Note: the PDK is modified. The flow below ran on IHP SG13G2 with a modified .lib file, in which the cells' delays, pin capacitances and power were randomly rescaled. The results are therefore not those of the original IHP SG13G2. The other PDK files (.lef, .gds, wire RC) are unchanged.

**src/rtl/taxi_pkg.sv**
```systemverilog
// ---------------------------------------------------------------------------
// taxi_pkg
// Shared definitions for the taxi meter fare path: the trip state encoding
// and the default tariff constants. The fare display/BCD stage imports the
// same tariff, so both sides agree on what a cent means.
// ---------------------------------------------------------------------------
package taxi_pkg;

    // Trip lifecycle as seen by the fare calculator.
    typedef enum logic [1:0] {
        IDLE  = 2'd0,
        RUN   = 2'd1,
        PAUSE = 2'd2,
        HOLD  = 2'd3
    } trip_state_e;

    // Default tariff (cents / metres / minutes).
    localparam int unsigned DEF_BASE_FARE = 1000;
    localparam int unsigned DEF_BASE_DIST = 3000;
    localparam int unsigned DEF_UNIT_DIST = 1000;
    localparam int unsigned DEF_KM_RATE   = 200;
    localparam int unsigned DEF_WAIT_RATE = 50;
    localparam int unsigned DEF_FARE_W    = 20;

endpackage

```
**src/rtl/fare_sat_add.sv**
```systemverilog
// ---------------------------------------------------------------------------
// fare_sat_add
// Saturating unsigned adder for fare arithmetic. Clamps to all-ones instead
// of wrapping, so a long trip can never roll the meter back to a small fare.
//
// Ports:
//   a   [W-1:0]  input   current fare
//   b   [W-1:0]  input   charge to add (zero when no charge is due)
//   sum [W-1:0]  output  min(a + b, 2^W - 1)
// ---------------------------------------------------------------------------
module fare_sat_add
    import taxi_pkg::*;
#(
    parameter int unsigned W = DEF_FARE_W
) (
    input  logic [W-1:0] a,
    input  logic [W-1:0] b,
    output logic [W-1:0] sum
);

    logic [W:0] wide;

    // The extra top bit is the carry out; any carry means the true sum does
    // not fit and the result pins at full scale.
    assign wide = {1'b0, a} + {1'b0, b};
    assign sum  = wide[W] ? {W{1'b1}} : wide[W-1:0];

endmodule

```
**src/rtl/taxi_fare_calc.sv**
```systemverilog
// ---------------------------------------------------------------------------
// taxi_fare_calc
// Integrates cumulative trip distance and low-speed time from the meter
// front end into a running fare in cents. The fare is built up one charge
// at a time from per-cycle deltas, so the settled value survives the
// upstream counters clearing once the trip is stopped.
//
// Ports:
//   clk          input            system clock
//   rst          input            synchronous, active-high reset
//   start        input            one-cycle pulse, begin a new trip
//   pause_state  input            level, meter paused (no billing)
//   stop_state   input            level, trip ended
//   distance     input  [31:0]    cumulative trip metres
//   low_time     input  [31:0]    cumulative low-speed minutes
//   fare         output [FARE_W]  current / settled fare in cents
//   fare_valid   output           one-cycle pulse on entering HOLD
//   trip_active  output           high while in RUN or PAUSE
// ---------------------------------------------------------------------------
module taxi_fare_calc
    import taxi_pkg::*;
#(
    parameter int unsigned BASE_FARE = DEF_BASE_FARE,
    parameter int unsigned BASE_DIST = DEF_BASE_DIST,
    parameter int unsigned UNIT_DIST = DEF_UNIT_DIST,
    parameter int unsigned KM_RATE   = DEF_KM_RATE,
    parameter int unsigned WAIT_RATE = DEF_WAIT_RATE,
    parameter int unsigned FARE_W    = DEF_FARE_W
) (
    input  logic              clk,
    input  logic              rst,
    input  logic              start,
    input  logic              pause_state,
    input  logic              stop_state,
    input  logic [31:0]       distance,
    input  logic [31:0]       low_time,
    output logic [FARE_W-1:0] fare,
    output logic              fare_valid,
    output logic              trip_active
);

    localparam logic [31:0]       BASE_DIST_L = 32'(BASE_DIST);
    localparam logic [31:0]       UNIT_DIST_L = 32'(UNIT_DIST);
    localparam logic [FARE_W-1:0] BASE_FARE_L = FARE_W'(BASE_FARE);
    localparam logic [FARE_W-1:0] KM_RATE_L   = FARE_W'(KM_RATE);
    localparam logic [FARE_W-1:0] WAIT_RATE_L = FARE_W'(WAIT_RATE);

    trip_state_e       state_q, state_d;
    logic [FARE_W-1:0] fare_q, fare_d;
    logic              fare_valid_q, fare_valid_d;
    logic [31:0]       prev_dist_q, prev_dist_d;
    logic [31:0]       prev_low_q, prev_low_d;
    logic [31:0]       base_m_q, base_m_d;   // metres covered by the flag-fall
    logic [31:0]       seg_m_q, seg_m_d;     // unbilled metres beyond the base

    // Per-cycle charge computation (meaningful only in RUN).
    logic [31:0]       delta;
    logic [31:0]       room;
    logic [31:0]       overflow;
    logic [31:0]       base_fill;
    logic [32:0]       seg_sum;
    logic [31:0]       seg_cap;
    logic [31:0]       seg_next;
    logic              km_due;
    logic              wait_due;
    logic [FARE_W-1:0] km_add;
    logic [FARE_W-1:0] wait_add;
    logic [FARE_W-1:0] fare_km;
    logic [FARE_W-1:0] fare_both;

    // NOTE: every signal written in an always_comb gets a value before any
    // branch, otherwise a missed path would hold its old value and infer a latch.
    always_comb begin
        delta     = '0;
        overflow  = '0;
        base_fill = base_m_q;

        // Upstream counters only go backwards when they clear; treat that as
        // no movement rather than a huge unsigned delta.
        if (distance >= prev_dist_q) begin
            delta = distance - prev_dist_q;
        end

        // Fill the flag-fall allowance first; only the spill is billable.
        room = BASE_DIST_L - base_m_q;
        if (delta <= room) begin
            base_fill = base_m_q + delta;
        end else begin
            base_fill = BASE_DIST_L;
            overflow  = delta - room;
        end

        // Clamp rather than wrap if a bogus jump ever overflows 32 bits.
        seg_sum  = {1'b0, seg_m_q} + {1'b0, overflow};
        seg_cap  = seg_sum[32] ? '1 : seg_sum[31:0];

        // One unit per cycle; any surplus stays in seg_m for later cycles.
        km_due   = (seg_cap >= UNIT_DIST_L);
        seg_next = km_due ? (seg_cap - UNIT_DIST_L) : seg_cap;

        wait_due = (low_time > prev_low_q);
        km_add   = km_due   ? KM_RATE_L   : '0;
        wait_add = wait_due ? WAIT_RATE_L : '0;
    end

    // Two adders in series so a distance unit and a waiting minute landing on
    // the same cycle are both billed, each with its own saturation.
    fare_sat_add #(.W(FARE_W)) u_add_km (
        .a   (fare_q),
        .b   (km_add),
        .sum (fare_km)
    );

    fare_sat_add #(.W(FARE_W)) u_add_wait (
        .a   (fare_km),
        .b   (wait_add),
        .sum (fare_both)
    );

    // Next-state and register-update logic.
    always_comb begin
        state_d      = state_q;
        fare_d       = fare_q;
        fare_valid_d = 1'b0;
        prev_dist_d  = prev_dist_q;
        prev_low_d   = prev_low_q;
        base_m_d     = base_m_q;
        seg_m_d      = seg_m_q;

        case (state_q)
            IDLE, HOLD: begin
                // A start while the upstream still reports stop is stale.
                if (start && !stop_state) begin
                    state_d     = RUN;
                    fare_d      = BASE_FARE_L;
                    prev_dist_d = distance;
                    prev_low_d  = low_time;
                    base_m_d    = '0;
                    seg_m_d     = '0;
                end
            end

            RUN: begin
                if (stop_state) begin
                    // Stop wins over pause; this cycle's movement is not billed.
                    state_d      = HOLD;
                    fare_valid_d = 1'b1;
                end else begin
                    fare_d      = fare_both;
                    prev_dist_d = distance;
                    base_m_d    = base_fill;
                    seg_m_d     = seg_next;
                    // Waiting minutes are charged one per cycle, so prev_low
                    // walks up toward low_time instead of jumping to it.
                    if (wait_due) begin
                        prev_low_d = prev_low_q + 32'd1;
                    end else if (low_time < prev_low_q) begin
                        prev_low_d = low_time;
                    end
                    if (pause_state) begin
                        state_d = PAUSE;
                    end
                end
            end

            PAUSE: begin
                if (stop_state) begin
                    state_d      = HOLD;
                    fare_valid_d = 1'b1;
                end else begin
                    // Track the inputs so nothing moved during the pause is
                    // ever seen as a delta after resuming.
                    prev_dist_d = distance;
                    prev_low_d  = low_time;
                    if (!pause_state) begin
                        state_d = RUN;
                    end
                end
            end

            default: begin
                state_d = IDLE;
            end
        endcase
    end

    // NOTE: sequential state uses non-blocking assignments so every flop
    // samples the pre-edge value of every other flop, independent of order.
    always_ff @(posedge clk) begin
        if (rst) begin
            state_q      <= IDLE;
            fare_q       <= '0;
            fare_valid_q <= 1'b0;
            prev_dist_q  <= '0;
            prev_low_q   <= '0;
            base_m_q     <= '0;
            seg_m_q      <= '0;
        end else begin
            state_q      <= state_d;
            fare_q       <= fare_d;
            fare_valid_q <= fare_valid_d;
            prev_dist_q  <= prev_dist_d;
            prev_low_q   <= prev_low_d;
            base_m_q     <= base_m_d;
            seg_m_q      <= seg_m_d;
        end
    end

    assign fare        = fare_q;
    assign fare_valid  = fare_valid_q;
    assign trip_active = (state_q == RUN) || (state_q == PAUSE);

endmodule
```
**config.mk**
```make
export PLATFORM = ihp-sg13g2
export DESIGN_NAME = taxi_fare_calc
export DESIGN_NICKNAME = d
export VERILOG_FILES = /design/src/rtl/taxi_pkg.sv /design/src/rtl/fare_sat_add.sv /design/src/rtl/taxi_fare_calc.sv
export SDC_FILE = /design/constraint.sdc
export NUM_CORES = 1
export LEC_CHECK = 0
export BUFFER_PORTS_ARGS = -buffer_cell sg13g2_buf_2
export CAP_MARGIN = 20
export CORE_MARGIN = 22
export CORE_UTILIZATION = 45
export CTS_BUF_LIST = sg13g2_buf_8
export DETAILED_ROUTE_END_ITERATION = 10
export LIB_FILES = /design/modified/sg13g2_stdcell_typ_1p20V_25C.lib
export PLACE_DENSITY_LB_ADDON = 0.2
export SLEW_MARGIN = 10
export SYNTH_ARGS = -nofsm -noshare
export SYNTH_HDL_FRONTEND = slang
export SYNTH_SLANG_ARGS = --single-unit
export TNS_END_PERCENT = 30
```
**constraint.sdc**
```tcl
create_clock -name clk -period 10.4 [get_ports clk]
set_input_delay 2.08 -clock clk [delete_from_list [all_inputs] [get_ports clk]]
set_output_delay 2.08 -clock clk [all_outputs]
set_load 0.01 [all_outputs]
```
**ihp-sg13g2_excerpts/config.mk**
```make
# From ihp-sg13g2/config.mk (excerpt)
# A value set with ?= is a default, which the design's own settings replace.
export DONT_USE_CELLS += \
sg13g2_lgcp_1 \
sg13g2_sighold \
sg13g2_slgcp_1 \
sg13g2_dfrbp_2
export IO_PLACER_V ?= Metal2
export IO_PLACER_H ?= Metal3
export MIN_ROUTING_LAYER    ?= Metal2
export MAX_ROUTING_LAYER    ?= Metal5
```
**ihp-sg13g2_excerpts/tech.lef**
```lef
# From ihp-sg13g2/lef/sg13g2_tech.lef (excerpt)
LAYER Metal1
  TYPE ROUTING ;
  DIRECTION HORIZONTAL ;
  PITCH 0.42 ;
  WIDTH 0.16 ;
END Metal1
LAYER Metal2
  TYPE ROUTING ;
  DIRECTION VERTICAL ;
  PITCH 0.48 ;
  WIDTH 0.20 ;
END Metal2
LAYER Metal3
  TYPE ROUTING ;
  DIRECTION HORIZONTAL ;
  PITCH 0.42 ;
  WIDTH 0.20 ;
END Metal3
LAYER Metal4
  TYPE ROUTING ;
  DIRECTION VERTICAL ;
  PITCH 0.48 ;
  WIDTH 0.20 ;
END Metal4
LAYER Metal5
  TYPE ROUTING ;
  DIRECTION HORIZONTAL ;
  PITCH 0.42 ;
  WIDTH 0.20 ;
END Metal5
# From ihp-sg13g2/lef/sg13g2_stdcell.lef (excerpt)
SITE CoreSite
  CLASS CORE ;
  SIZE 0.48 BY 3.78 ;
END CoreSite
```
**ihp-sg13g2_excerpts/setRC.tcl**
```tcl
# From ihp-sg13g2/setRC.tcl (excerpt)
# kohm/um and pF/um, for estimates until the routed wires are extracted.
set_layer_rc -layer Metal2 -resistance 2.53519E-03 -capacitance 1.69121E-04
set_layer_rc -layer Metal3 -resistance 1.54329E-03 -capacitance 1.82832E-04
set_layer_rc -layer Metal4 -resistance 6.31424E-04 -capacitance 1.66454E-04
set_layer_rc -layer Metal5 -resistance 6.84051E-04 -capacitance 8.57431E-05
set_wire_rc -signal -resistance 2.07259E-03 -capacitance 1.73072E-04
set_wire_rc -clock -resistance 2.48603E-03 -capacitance 1.44812E-04
```
**ihp-sg13g2_excerpts/modified/cells.lib**
```liberty
/* modified .lib (not the original values) */
/* An excerpt, not the whole library; the values are the modified ones that the flow read. It holds,
   for a selection of cell families, the type with the most instances after synthesis of run 1. It
   also covers part of the worst setup path after synthesis of run 1. Some of that path's arcs have
   their delay table, with only the index points near the path's slews and loads. Of an arc's
   conditions, only those that set its delay on the path are kept. Further tables are examples, with
   their first few index points only. Other cells, attributes and tables are omitted. */
/* /design/modified/sg13g2_stdcell_typ_1p20V_25C.lib (modified) */
library (sg13g2_stdcell_typ_1p20V_25C) {
  delay_model : table_lookup;
  capacitive_load_unit (1,pf);
  leakage_power_unit : "1pW";
  time_unit : "1ns";
  voltage_unit : "1V";
  nom_voltage : 1.2;
  power_lut_template (POWER_7x7ds1) {
    variable_1 : input_transition_time;
    variable_2 : total_output_net_capacitance;
  }
  lu_table_template (TIMING_DELAY_7x7ds1) {
    variable_1 : input_net_transition;
    variable_2 : total_output_net_capacitance;
  }
  power_lut_template (passive_POWER_7x1ds1) {
    variable_1 : input_transition_time;
  }
  cell (sg13g2_a21oi_1) {
    area : 9.072;
    cell_leakage_power : 143.096;
    pin (Y) {
      direction : "output";
      function : "!((A1*A2)+B1)";
    }
    pin (A1) {
      direction : "input";
      capacitance : 0.00334545;
    }
    pin (A2) {
      direction : "input";
      capacitance : 0.00338493;
    }
    pin (B1) {
      direction : "input";
      capacitance : 0.0031949;
    }
  }
  cell (sg13g2_a221oi_1) {
    area : 14.5152;
    pin (Y) {
      direction : "output";
      function : "!((A1*A2)+(B1*B2)+C1)";
      timing () {
        related_pin : "B1";
        timing_sense : negative_unate;
        timing_type : combinational;
        when : "(A1 * !A2 * B2 * !C1)";
        cell_rise (TIMING_DELAY_7x7ds1) {
          index_1 ("0.0186, 0.0966");
          index_2 ("0.001, 0.0234");
          values ( \
            "0.142199, 0.441386", \
            "0.181936, 0.485666" \
          );
        }
      }
    }
    pin (A1) {
      direction : "input";
      capacitance : 0.00329287;
    }
    pin (A2) {
      direction : "input";
      capacitance : 0.00333274;
    }
    pin (B1) {
      direction : "input";
      capacitance : 0.00324623;
    }
    pin (B2) {
      direction : "input";
      capacitance : 0.00335285;
    }
    pin (C1) {
      direction : "input";
      capacitance : 0.00317005;
    }
  }
  cell (sg13g2_and2_1) {
    area : 9.072;
    cell_leakage_power : 195.406;
    pin (X) {
      direction : "output";
      function : "(A*B)";
      timing () {
        related_pin : "A";
        timing_sense : positive_unate;
        timing_type : combinational;
        cell_rise (TIMING_DELAY_7x7ds1) {
          index_1 ("0.0186, 0.0966");
          index_2 ("0.001, 0.0234");
          values ( \
            "0.0835348, 0.170203", \
            "0.124094, 0.211989" \
          );
        }
      }
    }
    pin (A) {
      direction : "input";
      capacitance : 0.0019832;
    }
    pin (B) {
      direction : "input";
      capacitance : 0.00197817;
    }
  }
  cell (sg13g2_buf_1) {
    area : 7.2576;
    cell_leakage_power : 198.571;
    pin (X) {
      direction : "output";
      function : "A";
      internal_power () {
        related_pin : "A";
        rise_power (POWER_7x7ds1) {
          index_1 ("0.0186, 0.0966, 0.174");
          index_2 ("0.001, 0.0234");
          values ( \
            "0.00811448, 0.00869668", \
            "0.00772913, 0.00820634", \
            "0.00778308, 0.00813315" \
          );
        }
      }
    }
    pin (A) {
      direction : "input";
      capacitance : 0.00210495;
    }
  }
  cell (sg13g2_buf_8) {
    area : 23.5872;
    pin (X) {
      direction : "output";
      function : "A";
      timing () {
        related_pin : "A";
        timing_sense : positive_unate;
        timing_type : combinational;
        cell_fall (TIMING_DELAY_7x7ds1) {
          index_1 ("0.0186, 0.0966");
          index_2 ("0.001, 0.1872, 0.312");
          values ( \
            "0.104017, 0.212164, 0.271098", \
            "0.165327, 0.275469, 0.334503" \
          );
        }
      }
    }
    pin (A) {
      direction : "input";
      capacitance : 0.00796618;
    }
  }
  cell (sg13g2_dfrbpq_1) {
    area : 48.9888;
    cell_leakage_power : 724.933;
    pin (Q) {
      direction : "output";
      function : "IQ";
      timing () {
        related_pin : "CLK";
        timing_sense : non_unate;
        timing_type : rising_edge;
        cell_rise (TIMING_DELAY_7x7ds1) {
          index_1 ("0.0186, 0.0966");
          index_2 ("0.001, 0.0234, 0.039");
          values ( \
            "0.207895, 0.294669, 0.35228", \
            "0.257864, 0.345404, 0.403168" \
          );
        }
      }
    }
    pin (CLK) {
      direction : "input";
      capacitance : 0.00218805;
      internal_power () {
        rise_power (passive_POWER_7x1ds1) {
          index_1 ("0.0186, 0.0966, 0.174");
          values ( \
            "0.0193319, 0.0186559, 0.0187021" \
          );
        }
      }
    }
    pin (D) {
      direction : "input";
      capacitance : 0.0011215;
    }
    pin (RESET_B) {
      direction : "input";
      capacitance : 0.00401846;
    }
    ff (IQ,IQN) {
      clear : "RESET_B'";
      clocked_on : "CLK";
      next_state : "D";
    }
  }
  cell (sg13g2_inv_1) {
    area : 5.4432;
    cell_leakage_power : 82.5342;
    pin (Y) {
      direction : "output";
      function : "!(A)";
      timing () {
        related_pin : "A";
        timing_sense : negative_unate;
        timing_type : combinational;
        cell_rise (TIMING_DELAY_7x7ds1) {
          index_1 ("0.0186, 0.0966");
          index_2 ("0.001, 0.0234, 0.039");
          values ( \
            "0.0234438, 0.0967825, 0.146076", \
            "0.0454101, 0.145212, 0.19647" \
          );
        }
      }
    }
    pin (A) {
      direction : "input";
      capacitance : 0.00237998;
    }
  }
  cell (sg13g2_mux2_1) {
    area : 18.144;
    cell_leakage_power : 325.167;
    pin (X) {
      direction : "output";
      function : "(!S*A0)+(S*A1)";
      timing () {
        related_pin : "S";
        timing_sense : positive_unate;
        timing_type : combinational;
        when : "(!A0 * A1)";
        cell_fall (TIMING_DELAY_7x7ds1) {
          index_1 ("0.0186, 0.0966, 0.174");
          index_2 ("0.001, 0.0234, 0.039");
          values ( \
            "0.143947, 0.231557, 0.279547", \
            "0.184498, 0.272411, 0.320894", \
            "0.213715, 0.303417, 0.352176" \
          );
        }
      }
    }
    pin (A0) {
      direction : "input";
      capacitance : 0.0025303;
    }
    pin (A1) {
      direction : "input";
      capacitance : 0.002625;
    }
    pin (S) {
      direction : "input";
      capacitance : 0.00459578;
    }
  }
  cell (sg13g2_nand2_1) {
    area : 7.2576;
    cell_leakage_power : 77.9958;
    pin (Y) {
      direction : "output";
      function : "!(A*B)";
    }
    pin (A) {
      direction : "input";
      capacitance : 0.00216445;
    }
    pin (B) {
      direction : "input";
      capacitance : 0.00223359;
    }
  }
  cell (sg13g2_nand2b_2) {
    area : 14.5152;
    pin (Y) {
      direction : "output";
      function : "!(!A_N*B)";
      timing () {
        related_pin : "B";
        timing_sense : negative_unate;
        timing_type : combinational;
        cell_fall (TIMING_DELAY_7x7ds1) {
          index_1 ("0.0186, 0.0966, 0.174");
          index_2 ("0.001, 0.0468");
          values ( \
            "0.0354705, 0.166534", \
            "0.0626274, 0.219785", \
            "0.077714, 0.266069" \
          );
        }
      }
    }
    pin (A_N) {
      direction : "input";
      capacitance : 0.00164976;
    }
    pin (B) {
      direction : "input";
      capacitance : 0.00421174;
    }
  }
  cell (sg13g2_nor2_1) {
    area : 7.2576;
    cell_leakage_power : 77.1189;
    pin (Y) {
      direction : "output";
      function : "!(A+B)";
    }
    pin (A) {
      direction : "input";
      capacitance : 0.00255417;
    }
    pin (B) {
      direction : "input";
      capacitance : 0.00245201;
    }
  }
  cell (sg13g2_nor4_2) {
    area : 21.7728;
    pin (Y) {
      direction : "output";
      function : "!(A+B+C+D)";
      timing () {
        related_pin : "C";
        timing_sense : negative_unate;
        timing_type : combinational;
        cell_fall (TIMING_DELAY_7x7ds1) {
          index_1 ("0.0186, 0.0966, 0.174");
          index_2 ("0.001, 0.0468");
          values ( \
            "0.0460053, 0.13416", \
            "0.094186, 0.212801", \
            "0.121131, 0.273441" \
          );
        }
      }
    }
    pin (A) {
      direction : "input";
      capacitance : 0.00483746;
    }
    pin (B) {
      direction : "input";
      capacitance : 0.00480241;
    }
    pin (C) {
      direction : "input";
      capacitance : 0.00476453;
    }
    pin (D) {
      direction : "input";
      capacitance : 0.00464853;
    }
  }
  cell (sg13g2_o21ai_1) {
    area : 9.072;
    cell_leakage_power : 184.894;
    pin (Y) {
      direction : "output";
      function : "!((A1+A2)*B1)";
      timing () {
        related_pin : "B1";
        timing_sense : negative_unate;
        timing_type : combinational;
        when : "(!A1 * A2)";
        cell_fall (TIMING_DELAY_7x7ds1) {
          index_1 ("0.0186, 0.0966");
          index_2 ("0.001, 0.0234");
          values ( \
            "0.0534319, 0.219487", \
            "0.0898077, 0.288584" \
          );
        }
      }
      internal_power () {
        related_pin : "B1";
        rise_power (POWER_7x7ds1) {
          index_1 ("0.0186, 0.0966");
          index_2 ("0.001, 0.0234, 0.039");
          values ( \
            "0.0032624, 0.00425173, 0.00423704", \
            "0.00296696, 0.00379705, 0.00387212" \
          );
        }
      }
    }
    pin (A1) {
      direction : "input";
      capacitance : 0.00374242;
    }
    pin (A2) {
      direction : "input";
      capacitance : 0.00370807;
    }
    pin (B1) {
      direction : "input";
      capacitance : 0.00356269;
    }
  }
  cell (sg13g2_or2_1) {
    area : 9.072;
    cell_leakage_power : 159.704;
    pin (X) {
      direction : "output";
      function : "(A+B)";
    }
    pin (A) {
      direction : "input";
      capacitance : 0.00227125;
    }
    pin (B) {
      direction : "input";
      capacitance : 0.00211335;
    }
  }
  cell (sg13g2_or3_1) {
    area : 12.7008;
    pin (X) {
      direction : "output";
      function : "(A+B+C)";
      timing () {
        related_pin : "B";
        timing_sense : positive_unate;
        timing_type : combinational;
        cell_fall (TIMING_DELAY_7x7ds1) {
          index_1 ("0.0186, 0.0966, 0.174");
          index_2 ("0.001, 0.0234");
          values ( \
            "0.163977, 0.25996", \
            "0.200028, 0.296355", \
            "0.226776, 0.325128" \
          );
        }
      }
    }
    pin (A) {
      direction : "input";
      capacitance : 0.00238669;
    }
    pin (B) {
      direction : "input";
      capacitance : 0.00232542;
    }
    pin (C) {
      direction : "input";
      capacitance : 0.00221083;
    }
  }
  cell (sg13g2_tiehi) {
    area : 7.2576;
    cell_leakage_power : 111.487;
    pin (L_HI) {
      direction : "output";
      function : "1";
    }
  }
  cell (sg13g2_xnor2_1) {
    area : 14.5152;
    cell_leakage_power : 202.558;
    pin (Y) {
      direction : "output";
      function : "!(A^B)";
      timing () {
        related_pin : "A";
        timing_sense : non_unate;
        timing_type : combinational;
        cell_rise (TIMING_DELAY_7x7ds1) {
          index_1 ("0.0186, 0.0966");
          index_2 ("0.001, 0.0234");
          values ( \
            "0.056028, 0.192007", \
            "0.0843959, 0.22514" \
          );
        }
      }
    }
    pin (A) {
      direction : "input";
      capacitance : 0.00624019;
    }
    pin (B) {
      direction : "input";
      capacitance : 0.00564802;
    }
  }
}
```
The following results are with the modified .lib, not the original.
**Yosys cells after proc, flatten, opt, wreduce, memory -nomap -nowiden**

Cells that the tools add are included.

- Register bits: 151
- Latch bits: 0
- RAM bits: 0
- Memory bits (read-only): 0
- Logic and storage cells: 77
- Memories kept: 0

- Add/subtract/negate cells: 9
- Multiply operators: 0
- Div/mod/pow operators: 0
- Magnitude comparators: 5
- Equality and inequality tests: 10
- Shift-type cells: 0
- Muxes and demuxes: 33
- Bitwise logic cells: 1
- Reduce and logical (&&, ||, !) cells: 12

Operators by type and width:

| operator | count |
|---|---|
| $mux W32 | 15 |
| $pmux W32 S2 | 3 |
| $pmux W32 S3 | 1 |
| $mux W20 | 4 |
| $sub A32 B32 Y32 | 2 |
| $pmux W20 S2 | 1 |
| $add A32 B32 Y33 | 1 |
| $add A32 B1 Y32 const B | 1 |
| $add A32 B32 Y32 | 1 |
| $ge A32 B10 Y1 const B | 1 |
| $ge A32 B32 Y1 | 1 |
| $gt A32 B32 Y1 | 1 |
| $le A32 B32 Y1 | 1 |
| $lt A32 B32 Y1 | 1 |
| $sub A12 B32 Y32 const A | 1 |
| $sub A32 B10 Y32 const B | 1 |
| $add A20 B6 Y21 | 1 |
| $add A20 B8 Y21 | 1 |
| $mux W2 | 5 |
| $ne A3 B3 Y1 const B | 3 |
| $mux W8 | 1 |
| $ne A2 B2 Y1 const B | 4 |
| $mux W6 | 1 |
| $pmux W2 S3 | 1 |
| 13 further kinds | 17 |

**Logic depth before layout (Yosys ltp)**

Gate-level depths: netlist of run 1.

- Depth in word-level cells: 14
- Gate-level depth with buffers: 53

**Hierarchy**

Synthesis of run 1 repeated with hierarchy kept, for this count alone.

- Cells, all modules: 3620
- Area total of the unflattened synthesis: 40820.0 um^2

By module, submodules not included:

| module | times used | cells an instance | area an instance (um^2) | seq. area each (um^2) |
|---|---|---|---|---|
| taxi_fare_calc | 1 | 3284 | 37372.8 | 7397.3 |
| fare_sat_add | 2 | 168 | 1723.6 | 0.0 |

**Worst setup path after synthesis of run 1**

No wires, ideal clock.

- Path kind: input-to-reg
- Start: input distance[5]
- End: register fare_q[8], in the netlist fare[8]
- Arrival: 10.809 ns
- Path slack: -0.612 ns
- Cell stages on the path: 50
- Buffers on the path: 20
- Cells stage by stage: buf_4 -> nand2b_2 -> buf_8 -> a221oi_1 -> buf_4 -> o21ai_1 -> nand4_1 -> buf_2 -> nand4_1 -> buf_4 -> a21o_1 -> buf_8 -> a221oi_1 -> or3_1 -> buf_8 -> or3_2 -> a221oi_1 -> buf_8 -> [... 14 more ...] -> nand4_1 -> buf_4 -> nand3b_1 -> buf_4 -> or4_1 -> buf_4 -> o21ai_1 -> buf_4 -> nor4_2 -> buf_4 -> mux2_1 -> buf_2 -> or3_1 -> nor3_2 -> nor2_1 -> buf_4 -> nor2b_1 -> a221oi_1

- Word-level cells in the longest chain between the ends: 14
- Elaborated cells on any way between the ends: 16
- Classes of those cells: add/sub (5); order compare (3); mux (8)

Ends and longest elaborated chain:

| what | RTL line | text |
|---|---|---|
| start: declaration | taxi_fare_calc.sv:35 | `input logic [31:0] distance,` |
| $sub A32 B32 Y32 / $ge A32 B32 Y1 (equally long branches) | taxi_fare_calc.sv:81, taxi_fare_calc.sv:80 |  |
| $mux W32 * | taxi_fare_calc.sv:80 | `if (distance >= prev_dist_q) begin` |
| $sub A32 B32 Y32 / $le A32 B32 Y1 (equally long branches) | taxi_fare_calc.sv:90, taxi_fare_calc.sv:86 |  |
| $mux W32 * | taxi_fare_calc.sv:86 | `if (delta <= room) begin` |
| $add A32 B32 Y33 * | taxi_fare_calc.sv:94 | `seg_sum = {1'b0, seg_m_q} + {1'b0, overflow};` |
| $mux W32 * | taxi_fare_calc.sv:95 | `seg_cap = seg_sum[32] ? '1 : seg_sum[31:0];` |
| $ge A32 B10 Y1 * | taxi_fare_calc.sv:98 | `km_due = (seg_cap >= UNIT_DIST_L);` |
| $mux W8 * | taxi_fare_calc.sv:102 | `km_add = km_due ? KM_RATE_L : '0;` |
| $add A20 B8 Y21 * | fare_sat_add.sv:25 | `assign wide = {1'b0, a} + {1'b0, b};` |
| $mux W20 * | fare_sat_add.sv:26 | `assign sum = wide[W] ? {W{1'b1}} : wide[W-1:0];` |
| $add A20 B6 Y21 * | fare_sat_add.sv:25 |  |
| $mux W20 * | fare_sat_add.sv:26 |  |
| $mux W20 * | taxi_fare_calc.sv:144 | `if (stop_state) begin` |
| $pmux W20 S2 * | taxi_fare_calc.sv:130 | `case (state_q)` |
| end signal: assignment | taxi_fare_calc.sv:200 | `fare_q <= fare_d;` |
| end: declaration | taxi_fare_calc.sv:49 | `logic [FARE_W-1:0] fare_q, fare_d;` |

Every way passes the cells marked *; elsewhere a longest branch is shown, timed or not. The select of a mux whose other input is x is not followed.
A chain may end at the register's enable or synchronous reset.

**Worst setup path after layout of run 1**

- Start: input distance[25]
- End: register fare_q[5], in the netlist fare[5]

The elaborated chain is that of the path after synthesis.

**Use of the excerpt's cells after synthesis of run 1**

Cells by type:

| library cell | count | total area (um^2) |
|---|---|---|
| buf_1 | 400 | 2903.0 |
| nand2_1 | 363 | 2634.5 |
| nor2_1 | 354 | 2569.2 |
| o21ai_1 | 304 | 2757.9 |
| a21oi_1 | 257 | 2331.5 |
| xnor2_1 | 153 | 2220.8 |
| dfrbpq_1 | 151 | 7397.3 |
| inv_1 | 141 | 767.5 |
| and2_1 | 106 | 961.6 |
| a221oi_1 | 94 | 1364.4 |
| or2_1 | 55 | 499.0 |
| mux2_1 | 35 | 635.0 |
| or3_1 | 26 | 330.2 |
| buf_8 | 25 | 589.7 |
| nor4_2 | 18 | 391.9 |
| nand2b_2 | 1 | 14.5 |
| tiehi | 1 | 7.3 |
| types not in the excerpt (24) | 1176 | 12833.7 |
| all cells | 3660 | 41209.1 |

**Worst setup path after synthesis of run 1, arc by arc**

No wires, ideal clock.

- Path kind: input-to-reg
- Arrival at the input port: 2.0800 ns

Arcs:

| library cell | arc | edges | input slew (ns) | load capacitance (pF) | arc delay (ns) | arrival at the output (ns) |
|---|---|---|---|---|---|---|
| buf_4 | A->X | rise->rise | 0.0000 | 0.0165 | 0.1213 | 2.2013 |
| nand2b_2 | B->Y | rise->fall | 0.0547 | 0.0078 | 0.0694 | 2.2707 |
| buf_8 | A->X | fall->fall | 0.0548 | 0.0223 | 0.1450 | 2.4156 |
| a221oi_1 | B1->Y | fall->rise | 0.0415 | 0.0036 | 0.1886 | 2.6042 |
| buf_4 | A->X | rise->rise | 0.1743 | 0.0160 | 0.2557 | 2.8599 |
| o21ai_1 | B1->Y | rise->fall | 0.0668 | 0.0055 | 0.1132 | 2.9731 |
| nand4_1 | B->Y | fall->rise | 0.1015 | 0.0025 | 0.0853 | 3.0584 |
| buf_2 | A->X | rise->rise | 0.0591 | 0.0063 | 0.1382 | 3.1966 |
| nand4_1 | D->Y | rise->fall | 0.0446 | 0.0033 | 0.1418 | 3.3384 |
| buf_4 | A->X | fall->fall | 0.1332 | 0.0107 | 0.1955 | 3.5339 |
| a21o_1 | A1->X | fall->fall | 0.0460 | 0.0078 | 0.1818 | 3.7157 |
| buf_8 | A->X | fall->fall | 0.0630 | 0.0297 | 0.1558 | 3.8715 |
| [... 26 more ...] | - | - | - | - | - | - |
| o21ai_1 | A1->Y | fall->rise | 0.0490 | 0.0036 | 0.1684 | 9.0240 |
| buf_4 | A->X | rise->rise | 0.1350 | 0.0188 | 0.2347 | 9.2587 |
| nor4_2 | C->Y | rise->fall | 0.0676 | 0.0033 | 0.0816 | 9.3404 |
| buf_4 | A->X | fall->fall | 0.0572 | 0.0172 | 0.1522 | 9.4926 |
| mux2_1 | S->X | fall->fall | 0.0485 | 0.0024 | 0.1650 | 9.6575 |
| buf_2 | A->X | fall->fall | 0.0470 | 0.0165 | 0.1571 | 9.8147 |
| or3_1 | B->X | fall->fall | 0.0642 | 0.0067 | 0.2096 | 10.0243 |
| nor3_2 | C->Y | fall->rise | 0.0600 | 0.0106 | 0.1718 | 10.1961 |
| nor2_1 | A->Y | rise->fall | 0.1793 | 0.0033 | 0.1282 | 10.3243 |
| buf_4 | A->X | fall->fall | 0.0840 | 0.0182 | 0.1747 | 10.4990 |
| nor2b_1 | B_N->Y | fall->fall | 0.0511 | 0.0033 | 0.1309 | 10.6299 |
| a221oi_1 | B2->Y | fall->rise | 0.0507 | 0.0011 | 0.1792 | 10.8090 |

- Arrival: 10.8090 ns
- Data required time: 10.1971 ns
- Path slack: -0.6120 ns

The following results are with the modified .lib, not the original.
==> results.txt, run 1 <==
Status = finished, violations left
Failing checks = fanout limit, setup timing
Flops & latches, synth = 151
Worst-Skew Late Latency = 0.62 ns
DRC viols = 0
Gr ovfl total = 0
Post-CTS Hold Buffers = 0
Sink Count = 151
Sw power = 0.868 mW
HPWL after detailed placement = 78600 µm
Max incr delay on CP = 0.47 ns
Placement Rows = 79
Die height = 347 µm
Slew Limit Fails = 0
Most instantiated cells after synthesis = 400 x buf_1, 363 x nand2_1, 354 x nor2_1, 304 x o21ai_1, 257 x a21oi_1
CTS max path bufs = 3
Relative slew slack = 58.9%
Ys Warns = 1
Worst-Margin Slew = 1.03 ns
I/O pins = 91
Slowest stage cell, crit path = a221oi_1
DRT Wirelength = 94900 µm
Ranking of synthesized cells by area = dfrbpq_1 18%, buf_1 7.0%, o21ai_1 6.7%, nand2_1 6.4%, nor2_1 6.2%
Placer Congestion = 0.513
Crit Path Category = primary input to register
Mapped Avg Cell Area = 11.3 µm²
Power Dens Cells = 77.8 nW/µm²
Vias/cell = 5.99
Antenna diodes = 0
Final setup vio count = 17
Vias in the first global route = 24900
Final hold slack = 0.416 ns
Initial antenna violation count = 0
Share of layout cells above drive strength 1 = 6.80%
Initial DRC count = 1586
Setup TNS = -1.58 ns
CTS Buf Count = 49
Worst path arrival time = 10.98 ns
Routed wire length per instance = 22.0 µm
Placement Setup Slack = -0.935 ns
Crit. End Element = register
Final instance area = 46400 µm²
Post-synthesis sequential area ratio = 18.0%
H-tree Lvls = 5
Maximum vdd drop = 1890 µV
Yosys top cell area share = 18.0%
Layout Nets = 4372
Net Sw Frac = 24.0%
Max cap viols = 0
Area delta synth->final = 12.5%
Period minus WS final = 10.59 ns
Most frequent cell after synthesis = buf_1
Required @ worst endpoint = 10.80 ns
Tap cells = 0
Root buffer cell = buf_8
Comb power frac = 40.1%
Flop pwr share = 40.9%
Hold Violations, Final = 0
Tot GR Track Use = 10.2%
Vias = 25800
Worst-path clk slew = 0.04 ns
Die X = 347 µm
ANT nets after route = 0
Critical Path Fanout Max = 8
Total power = 3.61 mW
Largest net degree at the start of global routing = 17
First-pass DRT Iterations = 5
P_int = 2.74 mW
Post-synthesis cell count = 3660
Main synth FF type = dfrbpq_1
Initial core utilization = 45.6%
Core area = 90300 µm²
HP Class = register to register
Max Clk Rate = 94.5 MHz
Clock power share = 19.0%
DIE AREA = 120000 µm²
Finished Layout Cells = 4310
IO buf count = 90
Clock skew = 0.0252 ns
Global-route wire length before repair = 152000 µm
Max-fanout violation count = 1
RSZ-0062 raised after global routing = yes
CTS tree = built
Final Cycle Share = 102%
Setup ws final = -0.187 ns
Yosys cell types = 41
Placed cells = 4201
Synthesized area = 41200 µm²
DP Area = 44500 µm²
Crit path launch type = primary input
Final Core Density = 51.3%
Leak Pwr = 5190 nW
Leading area contributor after synthesis = dfrbpq_1
==> layout by cell type (no fill, tap or decap), types with 134 or more instances in the layout <==
cell type,n
dfrbpq_1,151
nand2b_1,134
buf_2,154
nor2_1,350
tiehi,151
nand3_1,145
nand2_1,362
buf_1,843
inv_1,150
o21ai_1,304
a21oi_1,252
xnor2_1,153
==> registers in the layout (all words and copies together) (netlist names) <==
signal and flops:
base_m_q 32, prev_dist_q 32, prev_low_q 32, seg_m_q 32, fare 20, state_q 2, fare_valid 1
==> kinds of logic (layout without fill, tap and decap cells) <==
kind of cell / after synthesis / after routing / synth area share, %
xor+xnor: 217 / 217 / 7.64
mux: 36 / 36 / 1.63
other cells: 1 / 151 / 0.0176
compound gates: 877 / 877 / 21.9
simple gates: 1667 / 1667 / 36.4
buf+inv: 711 / 1211 / 14.4
flops: 151 / 151 / 18.0
==> area by class of cell <==
class	instances	area [µm²]
clock buffer	49	1160
clock inverter	9	49.0
multi-input combinational	2797	28000
timing repair buffer	1012	7890
fill	5740	43900
inverter	141	767
tie	151	1100
sequential	151	7400
==> final timing paths <==
kind,slack (ns),from,cells past startpoint,endpoint
max,-0.19,distance[25],38,fare[5]
min reg2reg,0.42,base_m_q[30],2,base_m_q[30]
min,0.42,base_m_q[30],2,base_m_q[30]
max reg2reg,0.45,base_m_q[2],36,fare[5]
==> repair_timing <==
action | 4_1_cts | 5_1_grt
gates resized for setup | 2 | 45
pin swaps | 13 | 53
setup buffers | 13 | 39
setup endpoints to repair | 20 | 52
==> worst max-delay path: cells and delay by family <==
| family | cells | cell delay (ns) |
|---|---|---|
| compound gates | 17 | 4.62 |
| buf+inv | 9 | 1.99 |
| simple gates | 10 | 1.72 |
| mux | 2 | 0.56 |
==> routing by layer <==
| layer | up-vias | wire length, µm | global-route usage, % |
|---|---|---|---|
| Metal5 | - | 15 | 0 |
| Metal2 | 11500 | 49000 | 25.4 |
| Metal1 | 13600 | - | - |
| Metal4 | 4 | 4490 | 0.277 |
| Metal3 | 663 | 41400 | 16.1 |
==> power groups by stage <==
stage	clock network (mW)	registers, mW	logic (mW)
3_3_place_gp	0	1.49	1.39
2_1_floorplan	0	1.47	1.09
5_1_grt	0.724	1.48	1.58
6_report	0.685	1.48	1.45
3_5_place_dp	0	1.50	1.40
4_1_cts	0.692	1.48	1.41
(Power assumes the default switching activity.)
==> inputs of run 2 (changes only) <==
ABC_AREA = 1   (was unset)
CORE_ASPECT_RATIO = 0.5   (was unset)
CORE_MARGIN = 20   (was 22)
The following results are with the modified .lib, not the original.
==> run 2 against run 1 <==
Effect of this change:
- final area down 22%
- largest power group is now combinational cells
- worst setup slack got worse by 2.5 ns
- clock power shrank 1%
- the flow still finishes with violations (fanout limit, setup timing)
- non-clock buffer count fell by 263
- register-to-register slack worse by 1.8 ns
- utilization up 4.5 points
- flip-flop and latch count did not move
- fmax down 19%
- critical path depth increased by 97
- count of clock-buffer cells in the layout did not move
- sequential power rose by 11%
- routed wire length shrank 38%
==> results.txt, run 2 <==
Multi-input logic area = 17300 µm² (was 28000 µm²)
Max cap viols = 0 (unchanged)
Leading area contributor after synthesis = dfrbpq_1 (unchanged)
Post-CTS Hold Buffers = 0 (unchanged)
Synthesized area = 29900 µm² (was 41200 µm²)
Post-synthesis cell count = 2777 (was 3660)
Max-fanout violation count = 1 (unchanged)
Leading cell type in the layout, fill and taps excluded = nand2_1 (was buf_1)
Yosys cell types = 34 (was 41)
Finished Layout Cells = 3560 (was 4310)
Crit path launch type = primary input (unchanged)
Vias in the first global route = 17100 (was 24900)
HP Class = register to register (unchanged)
GRT Metal3 Usage = 13.6% (was 16.1%)
Die height = 222 µm (was 347 µm)
Sw power = 1.86 mW (was 0.868 mW)
ANT nets after route = 0 (unchanged)
Layout Nets = 3622 (was 4372)
Worst-path clk slew = 0.04 ns (about the same)
Hold Violations, Final = 0 (unchanged)
IO buf count = 90 (unchanged)
Slew Limit Fails = 0 (unchanged)
Total power = 6.19 mW (was 3.61 mW)
Tot GR Track Use = 8.79% (was 10.2%)
Flops & latches, synth = 151 (unchanged)
Commonest cells after routing, fill and taps aside = 733 x nand2_1, 639 x buf_1, 547 x inv_1, 234 x nand3_1, 206 x o21ai_1 (was 843 x buf_1, 362 x nand2_1, 350 x nor2_1, 304 x o21ai_1, 252 x a21oi_1)
DRT Wirelength = 59200 µm (was 94900 µm)
I/O pins = 91 (unchanged)
Placement Rows = 47 (was 79)
P_int = 4.32 mW (was 2.74 mW)
Initial DRC count = 705 (was 1586)
Global-route wire length before repair = 99100 µm (was 152000 µm)
Clock power share = 10.9% (was 19.0%)
Crit. End Element = register (unchanged)
Mapped Avg Cell Area = 10.8 µm² (was 11.3 µm²)
Final Cycle Share = 126% (was 102%)
Metal4 Track Usage GR = 0% (was 0.277%)
Worst-Margin Slew = 0.576 ns (was 1.03 ns)
Leak Pwr = 3400 nW (was 5190 nW)
Placed cells = 3498 (was 4201)
Share of layout cells above drive strength 1 = 10.9% (was 6.80%)
Most frequent CP cell = nand2_2
Core area = 64700 µm² (was 90300 µm²)
Placement Setup Slack = -3.20 ns (was -0.935 ns)
Buffers and inverters on the worst path = 17 (was 9)
Max Clk Rate = 76.6 MHz (was 94.5 MHz)
Metal2 Resource Use GR = 22.6% (was 25.4%)
Worst path arrival time = 13.47 ns (was 10.98 ns)
Crit Path Category = primary input to register (unchanged)
Flop pwr share = 26.7% (was 40.9%)
Tap cells = 0 (unchanged)
Ys Warns = 1 (unchanged)
Power Dens Cells = 171 nW/µm² (was 77.8 nW/µm²)
Required @ worst endpoint = 10.81 ns (was 10.80 ns)
Final hold slack = 0.476 ns (was 0.416 ns)
RSZ-0062 raised after global routing = yes (unchanged)
Comb power frac = 62.4% (was 40.1%)
Final setup vio count = 49 (was 17)
Net Sw Frac = 30.1% (was 24.0%)
DIE AREA = 89900 µm² (was 120000 µm²)
Initial antenna violation count = 0 (unchanged)
Largest net degree at the start of global routing = 17 (unchanged)
Area delta synth->final = 20.8% (was 12.5%)
Sink Count = 151 (unchanged)
Main synth FF type = dfrbpq_1 (unchanged)
Initial core utilization = 46.2% (was 45.6%)
Top Family by Delay on Critical Path = simple AND/OR/NAND/NOR gates (was compound AO/OA/AOI/OAI gates)
Post-synthesis sequential area ratio = 24.7% (was 18.0%)
Gr ovfl total = 0 (unchanged)
Fillers = 4039 (was 5740)
Max incr delay on CP = 0.36 ns (was 0.47 ns)
Final instance area = 36100 µm² (was 46400 µm²)
GRT Max-Usage Layer = Metal2 (unchanged)
Yosys top cell area share = 24.7% (was 18.0%)
CTS tree = built (unchanged)
Routed wire length per instance = 16.6 µm (was 22.0 µm)
First-pass DRT Iterations = 4 (was 5)
Ranking of synthesized cells by area = dfrbpq_1 25%, nand2_1 18%, inv_1 9.8%, nand3_1 7.1%, o21ai_1 6.2% (was dfrbpq_1 18%, buf_1 7.0%, o21ai_1 6.7%, nand2_1 6.4%, nor2_1 6.2%)
CTS Buf Count = 49 (unchanged)
DRC viols = 0 (unchanged)
Area taken by flip-flops and latches = 7400 µm² (unchanged)
Clock skew = 0.0138 ns (was 0.0252 ns)
Final Core Density = 55.8% (was 51.3%)
Critical Path Fanout Max = 8 (unchanged)
Setup ws final = -2.65 ns (was -0.187 ns)
Most instantiated cells after synthesis = 739 x nand2_1, 538 x inv_1, 234 x nand3_1, 206 x o21ai_1, 158 x nand2_2 (was 400 x buf_1, 363 x nand2_1, 354 x nor2_1, 304 x o21ai_1, 257 x a21oi_1)
Vias = 17400 (was 25800)
Maximum vdd drop = 9460 µV (was 1890 µV)
Failing checks = fanout limit, setup timing (unchanged)
Die X = 405 µm (was 347 µm)
Setup TNS = -76.52 ns (was -1.58 ns)
Relative slew slack = 77.0% (was 58.9%)
HPWL after detailed placement = 49200 µm (was 78600 µm)
DP Area = 34800 µm² (was 44500 µm²)
Antenna diodes = 0 (unchanged)
Root buffer cell = buf_8 (unchanged)
Most frequent cell after synthesis = nand2_1 (was buf_1)
Status = finished, violations left (unchanged)
Period minus WS final = 13.05 ns (was 10.59 ns)
Slowest stage cell, crit path = nand4_1 (was a221oi_1)
Vias/cell = 4.88 (was 5.99)
Placer Congestion = 0.485 (was 0.513)
H-tree Lvls = 5 (unchanged)
CTS max path bufs = 3 (unchanged)
Worst-Skew Late Latency = 0.57 ns (was 0.62 ns)
==> run 2: cell type report <==
type                            instances  share of cell area, %
Timing Repair Buffer                  749                   16.0
Tie cell                              151                   3.03
Clock inverter                          9                  0.136
Clock buffer                           49                   3.20
Multi-Input combinational cell       1867                   48.0
Inverter                              584                   9.23
Sequential cell                       151                   20.5
==> run 2: per-layer routing <==
| layer | wire, µm | vias up |
|---|---|---|
| Metal1 | - | 9847 |
| Metal4 | 1560 | 0 |
| Metal3 | 24500 | 272 |
| Metal2 | 33100 | 7236 |
| Metal5 | 0 | - |
==> run 2: path summary, 6_finish.rpt <==
path                                      start               to  slack, ns  cells after the start
worst max-delay path                distance[1]          fare[2]      -2.65                    135
worst min-delay path            prev_dist_q[22]  prev_dist_q[22]       0.48                      4
worst max register to register   prev_dist_q[1]          fare[2]      -1.31                    134
worst min register to register  prev_dist_q[22]  prev_dist_q[22]       0.48                      4
==> run 2: repair_timing <==
action                                 CTS  global route
cloned                                   0             0
gates resized for setup                  3             8
setup buffers                            1             4
pin swaps                                4            10
setup endpoints to repair               49            56
endpoints found under the hold margin    0             0
==> run 2: cells by family (layout without fill, tap and decap cells) <==
| kind of cell | after synthesis | count (layout) | share of synthesized area, % |
|---|---|---|---|
| AO/OA/AOI/OAI | 312 | 312 | 10.5 |
| XOR/XNOR | 183 | 183 | 8.88 |
| flip-flops | 151 | 151 | 24.7 |
| other | 1 | 151 | 0.0243 |
| AND/OR/NAND/NOR | 1372 | 1372 | 38.4 |
| buffers and inverters | 758 | 1391 | 17.4 |
==> run 2: worst register-to-register path, delay by kind of cell (launching register included) <==
kind                   cells  stage delay (ns)
AO/OA/AOI/OAI              1             0.10
XOR/XNOR                   4             0.55
buffers and inverters     16             1.64
flip-flops                 1             0.26
AND/OR/NAND/NOR          113             8.99
==> run 2: power groups by stage <==
stage	sequential [mW]	clock [mW]	combinational (mW)
4_1_cts	1.65	0.688	3.86
3_3_place_gp	1.67	0	3.77
6_report	1.65	0.676	3.86
3_5_place_dp	1.67	0	3.83
5_1_grt	1.66	0.718	4.30
2_1_floorplan	1.65	0	2.69
==> inputs of run 3 (changes only) <==
REMOVE_ABC_BUFFERS = 1   (was unset)
The following results are with the modified .lib, not the original.
==> run 3 against run 2 <==
Effect of this change:
- the run still ends with fanout limit, setup timing unresolved
- register-to-register slack worse by 0.85 ns
- worst hold slack worse by 0.014 ns
- critical path depth is 14 lower
- sequential power hardly changed
- worst setup slack worse by 0.80 ns
- critical path type unchanged
- critical endpoint unchanged
==> results.txt, run 3 (synthesized netlist as in run 2, its figures left out) <==
Gr ovfl total = 0 (unchanged)
WHS Endpoint = fare[0] (was prev_dist_q[22])
Layout Nets = 3799 (was 3622)
Start point of the worst hold path = fare[0] (was prev_dist_q[22])
Tot GR Track Use = 9.18% (was 8.79%)
HP Class = register to register (unchanged)
Required @ worst endpoint = 10.82 ns (was 10.81 ns)
I/O pins = 91 (unchanged)
Initial core utilization = 46.2% (unchanged)
DRT Wirelength = 62100 µm (was 59200 µm)
Fillers = 3930 (was 4039)
DRC viols = 0 (unchanged)
Placer Congestion = 0.479 (was 0.485)
Relative slew slack = 78.0% (was 77.0%)
Hold Path Depth = 4 (unchanged)
Metal3 Wirelength = 27600 µm (was 24500 µm)
RR Endpoint = fare[2] (unchanged)
Worst-Skew Late Latency = 0.58 ns (was 0.57 ns)
Max Clk Rate = 72.2 MHz (was 76.6 MHz)
HPWL after detailed placement = 48500 µm (was 49200 µm)
Multi-input logic area = 17400 µm² (was 17300 µm²)
Most frequent CP cell = buf_1 (was nand2_2)
Total power = 6.28 mW (was 6.19 mW)
Final hold slack = 0.462 ns (was 0.476 ns)
Clock skew = 0.0169 ns (was 0.0138 ns)
CTS tree = built (unchanged)
CTS Buf Count = 49 (unchanged)
Die height = 222 µm (unchanged)
Area taken by flip-flops and latches = 7400 µm² (unchanged)
Status = finished, violations left (unchanged)
Max-fanout violation count = 1 (unchanged)
Power Dens Cells = 167 nW/µm² (was 171 nW/µm²)
Setup ws final = -3.45 ns (was -2.65 ns)
Placement Rows = 47 (unchanged)
DP Area = 34900 µm² (was 34800 µm²)
Crit path launch type = primary input (unchanged)
Maximum vdd drop = 14600 µV (was 9460 µV)
Final setup vio count = 49 (unchanged)
CTS max path bufs = 3 (unchanged)
H-tree Lvls = 5 (unchanged)
Final instance area = 37600 µm² (was 36100 µm²)
Metal2 WL = 32500 µm (was 33100 µm)
Die X = 405 µm (unchanged)
Worst-Margin Slew = 0.552 ns (was 0.576 ns)
Leading cell type in the layout, fill and taps excluded = buf_1 (was nand2_1)
Tap cells = 0 (unchanged)
IO buf count = 90 (unchanged)
Worst-path clk slew = 0.05 ns (was 0.04 ns)
Vias/cell = 4.80 (was 4.88)
Slowest stage cell, crit path = buf_2 (was nand4_1)
Critical Path Fanout Max = 8 (unchanged)
Global-route wire length before repair = 102000 µm (was 99100 µm)
Initial antenna violation count = 0 (unchanged)
Vias = 17900 (was 17400)
DIE AREA = 89900 µm² (unchanged)
Root buffer cell = buf_8 (unchanged)
Area delta synth->final = 25.7% (was 20.8%)
Initial DRC count = 679 (was 705)
Largest net degree at the start of global routing = 17 (unchanged)
Commonest cells after routing, fill and taps aside = 806 x buf_1, 730 x nand2_1, 546 x inv_1, 234 x nand3_1, 206 x o21ai_1 (was 733 x nand2_1, 639 x buf_1, 547 x inv_1, 234 x nand3_1, 206 x o21ai_1)
Crit Path Category = primary input to register (unchanged)
Critical R2R Launch = prev_dist_q[3] (was prev_dist_q[1])
Critical path depth in cells = 121 (was 135)
Leak Pwr = 3270 nW (was 3400 nW)
First-pass DRT Iterations = 4 (unchanged)
Max cap viols = 0 (unchanged)
WL Metal4 = 2060 µm (was 1560 µm)
ANT nets after route = 0 (unchanged)
Top Family by Delay on Critical Path = buffers and inverters (was simple AND/OR/NAND/NOR gates)
Vias in the first global route = 17900 (was 17100)
Buffers and inverters on the worst path = 61 (was 17)
Max incr delay on CP = 0.23 ns (was 0.36 ns)
Antenna diodes = 0 (unchanged)
Failing checks = fanout limit, setup timing (unchanged)
Hold Violations, Final = 0 (unchanged)
Worst Reg-to-Reg Cells = 120 (was 134)
Crit. End Element = register (unchanged)
Share of layout cells above drive strength 1 = 10.9% (about the same)
Sink Count = 151 (unchanged)
Worst path arrival time = 14.27 ns (was 13.47 ns)
Final Cycle Share = 133% (was 126%)
Setup TNS = -119.15 ns (was -76.52 ns)
Slew Limit Fails = 0 (unchanged)
Period minus WS final = 13.85 ns (was 13.05 ns)
Placement Setup Slack = -3.69 ns (was -3.20 ns)
Core area = 64700 µm² (unchanged)
Routed wire length per instance = 16.6 µm (about the same)
RSZ-0062 raised after global routing = yes (unchanged)
Worst reg2reg setup slack = -2.16 ns (was -1.31 ns)
-- run 3: cell count changes in the layout (fill, tap and decap cells not counted), sizes merged --
cell | before | now
buf | 798 | 975
-- run 3: per-stage QoR --
stage               std cells  utilization [%]
floorplan                2753                -
global placement         3511             53.9
detailed placement       3511             53.9
CTS                      3733             57.9
global route             3737             58.1
finish                   3737             58.1
-- run 3: worst min-delay path, stage by stage (launching register included) --
cell and delay, ns:
dfrbpq_1 0.25, nand2_2 0.05, nand2_2 0.05, nand2_1 0.04, inv_1 0.03
-- run 3: layout make-up --
type,count,area share [%]
Clock buffer,49,3.07
Clock inverter,9,0.130
Inverter,584,8.87
Multi-Input combinational cell,1867,46.2
Sequential cell,151,19.7
Tie cell,151,2.91
Timing Repair Buffer,926,19.2
-- run 3: power breakdown --
part           total [mW]  internal, mW  switching [mW]
clock network       0.682         0.493           0.187
logic                3.94          2.24            1.70
registers            1.65          1.61          0.0431
total                6.28          4.35            1.93
-- run 3: how the worst max path moves through the flow --
| stage | start | endpoint | slack, ns |
|---|---|---|---|
| 2_1_floorplan | distance[0] | fare[3] | -3.51 |
| 3_3_place_gp | distance[2] | fare[0] | -3.21 |
| 3_5_place_dp | distance[1] | fare[0] | -3.69 |
| 4_1_cts | distance[3] | fare[2] | -2.70 |
| 5_1_grt | distance[0] | fare[3] | -4.51 |
| 6_report | distance[3] | fare[2] | -3.45 |
-- run 3: timing repair --
item,CTS,global route
setup buffers,164,10
pin swaps,17,16
gates cloned,0,0
setup endpoints to repair,52,55
hold buffers,0,0
resized for setup,21,20
-- run 3: layer usage --
metal	share of wire, %	up-vias	track usage (%)
Metal5	0	-	0
Metal4	3.3	0	0.125
Metal3	44	331	15.2
Metal2	52	7413	22.2
Metal1	-	10200	-
